## config.mk

```make
export PLATFORM = ihp-sg13g2
export DESIGN_NAME = seq_div
export DESIGN_NICKNAME = d
export VERILOG_FILES = /design/src/rtl/arith_pkg.sv /design/src/rtl/div_step.sv /design/src/rtl/seq_div.sv
export SDC_FILE = /design/constraint.sdc
export NUM_CORES = 1
export LEC_CHECK = 0
export BUFFER_PORTS_ARGS = -buffer_cell sg13g2_buf_2
export CORE_ASPECT_RATIO = 0.9
export CORE_UTILIZATION = 51
export DETAILED_ROUTE_END_ITERATION = 6
export PLACE_DENSITY_LB_ADDON = 0.3
export SLEW_MARGIN = 15
export SYNTH_ARGS = -nofsm -noshare
export SYNTH_HDL_FRONTEND = slang
export SYNTH_HIERARCHICAL = 1
export SYNTH_SLANG_ARGS = --single-unit
```

## constraint.sdc

```tcl
create_clock -name Clk -period 1 [get_ports Clk]
set_input_delay 0.05 -clock Clk [delete_from_list [all_inputs] [get_ports Clk]]
set_output_delay 0.05 -clock Clk [all_outputs]
set_load 0.005 [all_outputs]
```

## src/rtl/arith_pkg.sv

```systemverilog
// Shared arithmetic-lab definitions: FSM state encoding and default operand
// widths used by both the multiplier and the divider.
package arith_pkg;

  localparam int WA_DEF = 8;  // dividend / quotient / product width
  localparam int WB_DEF = 4;  // divisor / remainder / multiplier width

  // Encoding 2'b11 is unused; the divider FSM falls back to IDLE from it.
  typedef enum logic [1:0] {
    S_IDLE = 2'd0,
    S_RUN  = 2'd1,
    S_DONE = 2'd2
  } state_e;

endpackage

```

## src/rtl/div_step.sv

```systemverilog
// One restoring-division step: shift the next dividend bit into the partial
// remainder and subtract the divisor if it fits. Purely combinational.
module div_step #(
  parameter int WB = 4
) (
  input  logic [WB-1:0] p,      // partial remainder, always < dv
  input  logic          x_msb,  // next dividend bit to bring down
  input  logic [WB-1:0] dv,     // divisor (non-zero when used)
  output logic [WB-1:0] p_nxt,  // partial remainder after this step
  output logic          q_bit   // quotient bit produced by this step
);

  logic [WB:0] s;
  logic [WB:0] diff;

  // Trial subtraction in WB+1 bits; p < dv guarantees the result fits in WB.
  always_comb begin
    s    = {p, x_msb};
    diff = s - {1'b0, dv};
    if (s >= {1'b0, dv}) begin
      q_bit = 1'b1;
      p_nxt = diff[WB-1:0];
    end else begin
      q_bit = 1'b0;
      p_nxt = s[WB-1:0];
    end
  end

endmodule

```

## src/rtl/seq_div.sv

```systemverilog
// Sequential unsigned restoring divider: WA-bit dividend by WB-bit divisor,
// one quotient bit per clock, start/ack handshake, divide-by-zero flag.
// WB must be smaller than WA.
module seq_div
  import arith_pkg::*;
#(
  parameter int WA = WA_DEF,
  parameter int WB = WB_DEF
) (
  input  logic          Clk,
  input  logic          Rst,
  input  logic          start,
  input  logic [WA-1:0] N,
  input  logic [WB-1:0] D,
  output logic [WA-1:0] Q,
  output logic [WB-1:0] Rem,
  output logic          ack,
  output logic          err,
  output logic          busy
);

  localparam int CW = $clog2(WA + 1);

  state_e        state_q, state_d;
  logic [WA-1:0] x_q, x_d;      // dividend shifting out, quotient shifting in
  logic [WB-1:0] dv_q, dv_d;    // latched divisor
  logic [WB-1:0] p_q, p_d;      // partial remainder
  logic [CW-1:0] cnt_q, cnt_d;  // steps left
  logic [WA-1:0] q_q, q_d;
  logic [WB-1:0] rem_q, rem_d;
  logic          ack_q, ack_d;
  logic          err_q, err_d;
  logic          busy_q, busy_d;

  logic [WB-1:0] p_step;
  logic          q_bit;

  div_step #(.WB(WB)) u_step (
    .p     (p_q),
    .x_msb (x_q[WA-1]),
    .dv    (dv_q),
    .p_nxt (p_step),
    .q_bit (q_bit)
  );

  // Next-state and datapath updates; everything holds unless a state acts.
  always_comb begin
    state_d = state_q;
    x_d     = x_q;
    dv_d    = dv_q;
    p_d     = p_q;
    cnt_d   = cnt_q;
    q_d     = q_q;
    rem_d   = rem_q;
    ack_d   = ack_q;
    err_d   = err_q;
    busy_d  = busy_q;
    case (state_q)
      S_IDLE: begin
        if (start) begin
          x_d     = N;
          dv_d    = D;
          p_d     = '0;
          cnt_d   = CW'(WA);
          ack_d   = 1'b0;
          err_d   = 1'b0;
          busy_d  = 1'b1;
          state_d = S_RUN;
        end
      end
      S_RUN: begin
        if (dv_q == '0) begin
          // Divide by zero resolves on the first RUN edge.
          q_d     = '0;
          rem_d   = '0;
          err_d   = 1'b1;
          ack_d   = 1'b1;
          busy_d  = 1'b0;
          state_d = S_DONE;
        end else begin
          p_d   = p_step;
          x_d   = {x_q[WA-2:0], q_bit};
          cnt_d = cnt_q - CW'(1);
          if (cnt_q == CW'(1)) begin
            // Last step: publish the post-step quotient and remainder.
            q_d     = {x_q[WA-2:0], q_bit};
            rem_d   = p_step;
            ack_d   = 1'b1;
            busy_d  = 1'b0;
            state_d = S_DONE;
          end
        end
      end
      S_DONE:  state_d = S_IDLE;
      default: state_d = S_IDLE;
    endcase
  end

  // State and datapath registers; synchronous reset clears everything.
  always_ff @(posedge Clk) begin
    if (Rst) begin
      state_q <= S_IDLE;
      x_q     <= '0;
      dv_q    <= '0;
      p_q     <= '0;
      cnt_q   <= '0;
      q_q     <= '0;
      rem_q   <= '0;
      ack_q   <= 1'b0;
      err_q   <= 1'b0;
      busy_q  <= 1'b0;
    end else begin
      state_q <= state_d;
      x_q     <= x_d;
      dv_q    <= dv_d;
      p_q     <= p_d;
      cnt_q   <= cnt_d;
      q_q     <= q_d;
      rem_q   <= rem_d;
      ack_q   <= ack_d;
      err_q   <= err_d;
      busy_q  <= busy_d;
    end
  end

  assign Q    = q_q;
  assign Rem  = rem_q;
  assign ack  = ack_q;
  assign err  = err_q;
  assign busy = busy_q;

endmodule

```

==> Yosys cells after proc, flatten, opt, wreduce, memory -nomap -nowiden <==
Index checks and enable logic that the tools add are counted.
{ "word_totals": {"regBits": 37, "in_bits": 15, "out_inout_bits": 15} }
{ "op_classes": {"muxes": 29, "n_eq_ne": 6, "reduce_logical": 10, "n_addsub": 2, "magnitude_cmp": 1} }
{ "ops": {"columns": ["operator", "count"], "rows": [
  ["2-to-1 mux 8 bit", 4],
  ["2-to-1 mux 4 bit", 7],
  ["case mux 4 bit (2 select lines)", 2],
  ["case mux 8 bit (2 select lines)", 1],
  ["AND reduction 3 bit", 3],
  ["2-to-1 mux 1 bit", 8],
  ["2-to-1 mux 2 bit", 3],
  ["!= test 2 bit (second input constant)", 3],
  ["case mux 1 bit (2 select lines)", 3],
  ["AND reduction 2 bit", 3],
  [">= comparator 5 x 4 -> 1 bit", 1],
  ["== test 4 x 1 -> 1 bit (second input constant)", 1],
  ["logical NOT 4 bit", 1],
  ["case mux 2 bit (2 select lines)", 1],
  ["nonzero test 2 bit", 2],
  ["subtractor 4 x 1 -> 4 bit (second input constant)", 1],
  ["subtractor 4 bit", 1],
  ["!= test 3 bit (second input constant)", 1],
  ["== test 2 x 1 -> 1 bit (second input constant)", 1],
  ["logical NOT 2 bit", 1]
]} }

==> Longest topological paths before layout <==
Gate-level depths: netlist of run 1.
{ "depth": {"depth_word": 4, "mapped_depth": 7} }

==> Cells and area by module <==
Netlist of run 1, hierarchy kept.
{ "modules_own_cells": {"columns": ["mod", "area_per_inst_um2", "cells_each", "seq_area_each_um2", "instances"], "rows": [
  ["seq_div", 3153.4, 182, 1812.6, 1],
  ["div_step", 362.8, 36, 0.0, 1]
]} }

==> Worst setup path after synthesis of run 1 <==
OpenSTA, ideal clock, no wires.
{ "synth_path": {"path_kind": "register to register", "startpoint": "register dv_q[0]", "endpoint": "register p_q[3]", "path_slack_ns": -0.079, "t_arrival_ns": 0.953, "required_time_ns": 0.874, "setup_ns": 0.126, "synth_period_minus_slack_ns": 1.079, "stages_incl_launch_ff": 8, "path_cell_list": "dfrbpq_1 nor2b_2 o21ai_1 a21oi_2 xor2_1 mux2_1 nand2_1 a21oi_1"} }
{ "synth_between": {"elab_chain_cells": 4, "elab_cells_between_ends": 8, "classes_between": "add/sub: 1; order compare: 1; eq/ne: 1; mux: 3; reduce/logical: 2"} }
{ "synth_lines": {"columns": ["item", "line", "source"], "rows": [
  ["start, declared", "seq_div.sv:26", "logic [WB-1:0] dv_q, dv_d;"],
  ["start signal, assigned", "seq_div.sv:115", "dv_q <= dv_d;"],
  ["subtractor 4 bit / >= comparator 5 x 4 -> 1 bit (equally long branches)", "div_step.sv:19, div_step.sv:20", null],
  ["2-to-1 mux 4 bit (*)", "div_step.sv:20", "if (s >= {1'b0, dv}) begin"],
  ["net p_step[3]", "seq_div.sv:35", "logic [WB-1:0] p_step;"],
  ["2-to-1 mux 4 bit (*)", "seq_div.sv:72", "if (dv_q == '0) begin"],
  ["case mux 4 bit (2 select lines) (*)", "seq_div.sv:58", "case (state_q)"],
  ["end signal, assigned", "seq_div.sv:116", "p_q <= p_d;"],
  ["end, declared", "seq_div.sv:27", "logic [WB-1:0] p_q, p_d;"]
]} }
The timed path passes the listed nets; every way through them passes the cells marked *. The select of a mux whose other input is x is not followed.
A chain may end at the register's enable or synchronous reset.

==> Worst setup path after layout of run 1 <==
{ "layout_path": {"startpoint": "register dv_q[0]", "endpoint": "register rem_q[2], in the netlist Rem[2]"} }
{ "layout_between": {"elab_chain_cells": 4, "elab_cells_between_ends": 8, "classes_between": "add/sub: 1; order compare: 1; mux: 3; reduce/logical: 3"} }
{ "layout_lines": {"columns": ["item", "line", "source"], "rows": [
  ["subtractor 4 bit / >= comparator 5 x 4 -> 1 bit (equally long branches)", "div_step.sv:19, div_step.sv:20", null],
  ["2-to-1 mux 4 bit (*)", "div_step.sv:20", null],
  ["net p_step[2]", "seq_div.sv:35", null],
  ["2-to-1 mux 4 bit (*)", "seq_div.sv:84", "if (cnt_q == CW'(1)) begin"],
  ["2-to-1 mux 4 bit (*)", "seq_div.sv:72", null],
  ["end signal, assigned", "seq_div.sv:119", "rem_q <= rem_d;"],
  ["end, declared", "seq_div.sv:30", "logic [WB-1:0] rem_q, rem_d;"]
]} }
Marked as above.

==> results.sh, run 1 <==
export IMPL_fmax_mhz=869.9
export IMPL_taps=0
export IMPL_grtUsageTotal_pct=7.091
export IMPL_crit_type="flip-flop to flip-flop"
export IMPL_dpl_hpwl_um=5000
export IMPL_diodes=0
export IMPL_fin_area_um2=4750
export IMPL_rsz0062_at_grt="yes"
export IMPL_nNetsFinal=352
export IMPL_seq_area_frac_synth_pct=51.55
export IMPL_ys_seq_elements=37
export IMPL_layout_commonest_cell="buf_2"
export IMPL_p_comb_share_pct=15.0
export IMPL_synth_top_area_share_pct=51.55
export IMPL_yosys_area_top_type="dfrbpq_1"
export IMPL_post_route_min_period_ns=1.150
export IMPL_finalSetupViolations=29
export IMPL_finalHoldViolations=0
export IMPL_drc_errors=0
export IMPL_start_kind="flip-flop"
export IMPL_initial_core_util_pct=53.54
export IMPL_switching_share_pct=19.26
export IMPL_hold_path_class="input pin to flip-flop"
export IMPL_r2r_setup_slack_ns=-0.15
export IMPL_crit_required_ns=1.10
export IMPL_status="finished with violations"
export IMPL_hold_depth=4
export IMPL_root_buffer="buf_4"
export IMPL_cap_violations=0
export IMPL_wl_per_cell_um=20.42
export IMPL_power_density_nw_per_um2=715.4
export IMPL_ys_top_cells_by_area="dfrbpq_1 (52%), nand3_1 (4.4%), nor2b_1 (4.4%)"
export IMPL_finalMaxSlewViolations=0
export IMPL_die_h_um=113.8
export IMPL_clkTransAtPathRegs_ns=0.05
export IMPL_crit_path_end_kind="flip-flop"
export IMPL_syn_to_final_growth_pct=35.09
export IMPL_first_pass_iters=4
export IMPL_clock_latency_ns=0.23
export IMPL_antenna_found_initial=0
export IMPL_die_area_um2=13940
export IMPL_worstMarginPinSlew_ns=0.1939
export IMPL_drive_gt1_share_pct=24.56
export IMPL_yosysUniqueCellTypes=32
export IMPL_rows=20
export IMPL_syn_inst=218
export IMPL_place_area_um2=4224
export IMPL_reg2regPathDepth=8
export IMPL_total_leakage_power_nw=140.4
export IMPL_drv_fanout=0
export IMPL_cts_buffers=9
export IMPL_clockPowerShare_pct=21.9
export IMPL_globalplace_congestion=0.4762
export IMPL_layout_setup_ws_ns=-0.1496
export IMPL_cts_tree="done"
export IMPL_intPower_mw=2.743
export IMPL_hold_path_startpoint="N[5]"
export IMPL_cts_sinks=37
export IMPL_ios=30
export IMPL_dp_slack_ns=-0.1284
export IMPL_r2r_start="dv_q[0]$_SDFFE_PP0P_"
export IMPL_r2r_end="Rem[2]$_SDFFE_PP0P_"
export IMPL_whs_endpoint="x_q[5]$_SDFFE_PP0P_"
export IMPL_io_buffer_count=29
export IMPL_mostFrequentLayoutCells="buf_2 (40), tiehi (37), buf_1 (36)"
export IMPL_grt_start_max_net_pins=9
export IMPL_netlist_area_um2=3516
export IMPL_htreeDepth=3
export IMPL_drt_initial_drc_count=143
export IMPL_finalCritPeriodShare_pct=115.0
export IMPL_worstPathArrival_ns=1.25
export IMPL_grt_pass1_vias=1790
export IMPL_syn_avg_cell_area_um2=16.13
export IMPL_yosysWarnings=4
export IMPL_p_switching_mw=0.6547
export IMPL_fin_util_pct=72.32
export IMPL_ir_worst_vdd_v=0.004760
export IMPL_grt_ovfl_total=0
export IMPL_grt_pass1_wl_um=10760
export IMPL_vias_per_cell=5.503
export IMPL_die_w_um=122.5
export IMPL_failed_checks="negative setup slack"
export IMPL_ant_nets=0
export IMPL_relSlewSlack_pct=92.27
export IMPL_worstPathMaxFanout=3
export IMPL_cts_buffer_depth=2
export IMPL_skew_ns=0.01132
export IMPL_routed_wl_um=6985
export IMPL_p_seq_share_pct=63.1
export IMPL_via_count=1882
export IMPL_coreArea_um2=6568
[cell type report]
class                           instances  area (um2)
Tie cell                               37       268.5
Timing Repair Buffer                   84       825.6
Clock buffer                           13       159.7
Inverter                               15       81.65
Multi-Input combinational cell        153        1580
Sequential cell                        37        1818
Fill cell                             317        1818
Clock inverter                          3       16.33
[critical path: stages, from the launching register on]
cell and delay, ns:
dfrbpq_2 0.19, nor2b_2 0.08, o21ai_1 0.16, buf_1 0.12, xnor2_1 0.14, a21oi_2 0.10
a21oi_2 0.09, nand3_1 0.09, o21ai_1 0.04
[per-layer routing]
layer   GRT usage (%)  wire length [um]
Metal2          19.94              3817
Metal3          10.02              2833
Metal4              0               334
Metal5              0                 0
[logic make-up after synthesis]
family          Yosys count  synth area share, %
other cells               1               0.2064
mux                       3                1.600
flops                    37                51.55
buf+inv                  27                5.367
compound gates           48                14.39
simple gates             99                25.65
xor+xnor                  3                1.238
[synthesized netlist by cell type]
| library cell | n |
|---|---|
| a21o_1 | 1 |
| a21oi_2 | 2 |
| nor2_1 | 8 |
| o21ai_1 | 17 |
| nor4_2 | 1 |
| inv_1 | 15 |
| or2_1 | 2 |
| a21oi_1 | 15 |
| a22oi_1 | 4 |
| nand3_1 | 17 |
| buf_2 | 2 |
| buf_1 | 9 |
| dfrbpq_1 | 37 |
| or4_2 | 2 |
| and3_1 | 2 |
| mux2_2 | 1 |
| nor4_1 | 1 |
| nand2b_1 | 7 |
| a221oi_1 | 9 |
| xnor2_1 | 2 |
| nor3_1 | 10 |
| and2_1 | 11 |
| nor2_2 | 1 |
| nand2b_2 | 1 |
| xor2_1 | 1 |
| nor2b_2 | 1 |
| tiehi | 1 |
| buf_8 | 1 |
| nand4_1 | 1 |
| mux2_1 | 2 |
| nand2_1 | 17 |
| nor2b_1 | 17 |
[through the flow]
stage                     cells   TNS, ns  power (mW)  hold slack (ns)
final                       342    -2.315       3.398          0.07381
after global routing        342    -4.287       3.536          0.05098
after CTS                   335    -1.533       3.360          0.05713
after detailed placement    305   -0.8504       2.576           0.2274
after global placement      305   -0.2242       2.565           0.2264
after floorplan             254  -0.07083       2.440           0.1363
[worst max-delay path by stage]
stage                         start                   to  slack (ns)  depth (start not counted)
2_1_floorplan  dv_q[0]$_SDFFE_PP0P_  p_q[3]$_SDFFE_PP0P_       -0.04                          7
3_3_place_gp   dv_q[0]$_SDFFE_PP0P_  p_q[0]$_SDFFE_PP0P_       -0.05                          7
3_5_place_dp   dv_q[1]$_SDFFE_PP0P_  p_q[0]$_SDFFE_PP0P_       -0.13                          7
4_1_cts        dv_q[0]$_SDFFE_PP0P_  p_q[0]$_SDFFE_PP0P_       -0.11                          7
5_1_grt        dv_q[0]$_SDFFE_PP0P_  Rem[2]$_SDFFE_PP0P_       -0.26                          8
6_report       dv_q[0]$_SDFFE_PP0P_  Rem[2]$_SDFFE_PP0P_       -0.15                          8
[what timing repair did]
action | 4_1_cts | 5_1_grt
endpoints found under the setup margin | 26 | 31
pin swaps | 13 | 17
resized for setup | 12 | 20
setup buffers | 8 | 7
hold endpoints to repair | 7 | 0
hold buffers | 6 | 0
[sequential cells by signal (all words and copies together), names as in the netlist, 2 cells and up]
name	cells
cnt_q	4
Rem	4
p_q	4
x_q	8
dv_q	4
state_q	2
Q	8
[power by group through the flow]
stage / logic (mW) / registers [mW] / clock network (mW)
floorplan: 0.281 / 2.16 / 0
global placement: 0.400 / 2.17 / 0
detailed placement: 0.408 / 2.17 / 0
CTS: 0.454 / 2.14 / 0.764
global route: 0.557 / 2.15 / 0.830
finish: 0.511 / 2.15 / 0.743
Note: power is estimated with default switching activity, not from simulation.
==> run 2: changes to the inputs <==
--- a/config.mk
+++ b/config.mk
@@ -7,6 +7,7 @@
 export LEC_CHECK = 0
 export BUFFER_PORTS_ARGS = -buffer_cell sg13g2_buf_2
 export CORE_ASPECT_RATIO = 0.9
+export CORE_MARGIN = 20
 export CORE_UTILIZATION = 51
 export DETAILED_ROUTE_END_ITERATION = 6
 export PLACE_DENSITY_LB_ADDON = 0.3
==> run 2 against run 1 <==
The flow still finishes with violations (negative setup slack). Worst hold slack got worse by 0.052 ns. Worst setup slack improved by 0.020 ns. Register-to-register slack improved by 0.02 ns. Utilization increased by 0.76 points. Sequential power about the same. Design area increased by 1.6%. Final cell count increased by 1.5%. Combinational power increased by 3%.
==> results.sh, run 2 (synthesis results as in run 1) <==
export IMPL_grt_use_metal2_pct=17.48
export IMPL_dpl_hpwl_um=5086
export IMPL_io_buffer_count=29
export IMPL_dpl_cell_count=311
export IMPL_relSlewSlack_pct=91.49
export IMPL_whs_ns=0.02217
export IMPL_grt_pass1_vias=1847
export IMPL_post_route_min_period_ns=1.129
export IMPL_total_leakage_power_nw=136.9
export IMPL_finalCritPeriodShare_pct=112.9
export IMPL_grtUsageTotal_pct=6.501
export IMPL_failed_checks="negative setup slack"
export IMPL_die_area_um2=15150
export IMPL_dp_slack_ns=-0.07261
export IMPL_worstMarginPinSlew_ns=0.2134
export IMPL_start_kind="flip-flop"
export IMPL_instances_no_fill=347
export IMPL_grt_ovfl_total=0
export IMPL_p_seq_share_pct=63.2
export IMPL_p_comb_share_pct=15.5
export IMPL_hold_path_class="input pin to flip-flop"
export IMPL_globalplace_congestion=0.4896
export IMPL_p_switching_mw=0.6460
export IMPL_taps=0
export IMPL_nNetsFinal=358
export IMPL_crit_type="flip-flop to flip-flop"
export IMPL_antenna_found_initial=0
export IMPL_clock_latency_ns=0.23
export IMPL_grt_start_max_net_pins=9
export IMPL_ant_nets=0
export IMPL_wl_per_cell_um=20.46
export IMPL_rows=20
export IMPL_intPower_mw=2.751
export IMPL_cts_buffer_depth=2
export IMPL_vias_per_cell=5.233
export IMPL_crit_path_end_kind="flip-flop"
export IMPL_p_total_mw=3.398
export IMPL_finalMaxSlewViolations=0
export IMPL_drt_initial_drc_count=74
export IMPL_skew_ns=0.01102
export IMPL_cts_buffers=9
export IMPL_clkTransAtPathRegs_ns=0.04
export IMPL_die_h_um=118.8
export IMPL_cts_sinks=37
export IMPL_cts_tree="done"
export IMPL_initial_core_util_pct=53.24
export IMPL_worstPathArrival_ns=1.23
export IMPL_drv_fanout=0
export IMPL_power_density_nw_per_um2=704.0
export IMPL_coreArea_um2=6604
export IMPL_htreeDepth=3
export IMPL_diodes=0
export IMPL_ios=30
export IMPL_fmax_mhz=885.4
export IMPL_ir_worst_vdd_v=0.007109
export IMPL_use_metal3_pct=9.482
export IMPL_via_count=1816
export IMPL_metal4_usage_pct=0
export IMPL_status="finished with violations"
export IMPL_crit_required_ns=1.10
export IMPL_fin_tns_setup_ns=-2.637
export IMPL_fin_area_um2=4826
export IMPL_syn_to_final_growth_pct=37.25
export IMPL_switching_share_pct=19.01
export IMPL_drive_gt1_share_pct=25.65
export IMPL_worstPathMaxFanout=4
export IMPL_place_area_um2=4302
export IMPL_first_pass_iters=5
export IMPL_layout_setup_ws_ns=-0.1294
export IMPL_grt_busiest_layer="Metal2"
export IMPL_routed_wl_um=7101
export IMPL_cap_violations=0
export IMPL_root_buffer="buf_4"
export IMPL_fin_util_pct=73.08
export IMPL_mostFrequentLayoutCells="buf_1 (40), buf_2 (40), tiehi (37)"
export IMPL_die_w_um=127.5
export IMPL_finalSetupViolations=30
export IMPL_clockPowerShare_pct=21.2
export IMPL_grt_pass1_wl_um=10940
export IMPL_finalHoldViolations=0
export IMPL_drc_errors=0
export IMPL_rsz0062_at_grt="yes"
==> run 2: cell types whose count changed in the layout (fill, tap and decap cells not counted), moves of 2 or more <==
cell / delta
nand2b_2: +2
nand2_1: -2
nand2b_1: -2
buf_1: +4
nand2_2: +2
==> run 2: area by class of cell <==
cell class / instances / area [um2]
Inverter: 15 / 81.65
Fill cell: 323 / 1778
Timing Repair Buffer: 90 / 887.2
Clock buffer: 12 / 152.4
Sequential cell: 37 / 1818
Clock inverter: 3 / 16.33
Tie cell: 37 / 268.5
Multi-Input combinational cell: 153 / 1602
==> run 2: path summary, 6_finish.rpt <==
| kind | to | cells past startpoint | startpoint | slack, ns |
|---|---|---|---|---|
| worst max register to register | Rem[2]$_SDFFE_PP0P_ | 8 | dv_q[0]$_SDFFE_PP0P_ | -0.13 |
| worst max-delay path | Rem[2]$_SDFFE_PP0P_ | 8 | dv_q[0]$_SDFFE_PP0P_ | -0.13 |
| worst min register to register | Rem[2]$_SDFFE_PP0P_ | 2 | Rem[2]$_SDFFE_PP0P_ | 0.30 |
| worst min-delay path | dv_q[0]$_SDFFE_PP0P_ | 3 | D[0] | 0.02 |
==> run 2: worst max-delay path: stages, from the launching register on <==
cell,delay (ns)
dfrbpq_2,0.20
nor2b_2,0.09
o21ai_1,0.13
buf_1,0.11
xnor2_1,0.13
a21oi_2,0.09
a21oi_2,0.10
nand3_1,0.10
o21ai_1,0.04
==> run 2: timing repair <==
item / in CTS / in global routing
gates resized for setup: 9 / 24
setup buffers: 8 / 6
hold buffers: 5 / 2
endpoints found under the hold margin: 2 / 2
endpoints found under the setup margin: 24 / 33
pin swaps: 11 / 16
==> run 2: per-layer routing <==
layer   vias up  routed length (um)
Metal2      783                4155
Metal5        -                   0
Metal1     1001                   -
Metal4        0                 199
Metal3       32                2746
==> run 2: power by group through the flow <==
| stage | clock network [mW] | registers, mW | logic (mW) |
|---|---|---|---|
| final | 0.722 | 2.15 | 0.528 |
| after CTS | 0.739 | 2.14 | 0.466 |
| after global placement | 0 | 2.16 | 0.425 |
| after detailed placement | 0 | 2.17 | 0.432 |
| after global routing | 0.812 | 2.15 | 0.571 |
| after floorplan | 0 | 2.16 | 0.281 |
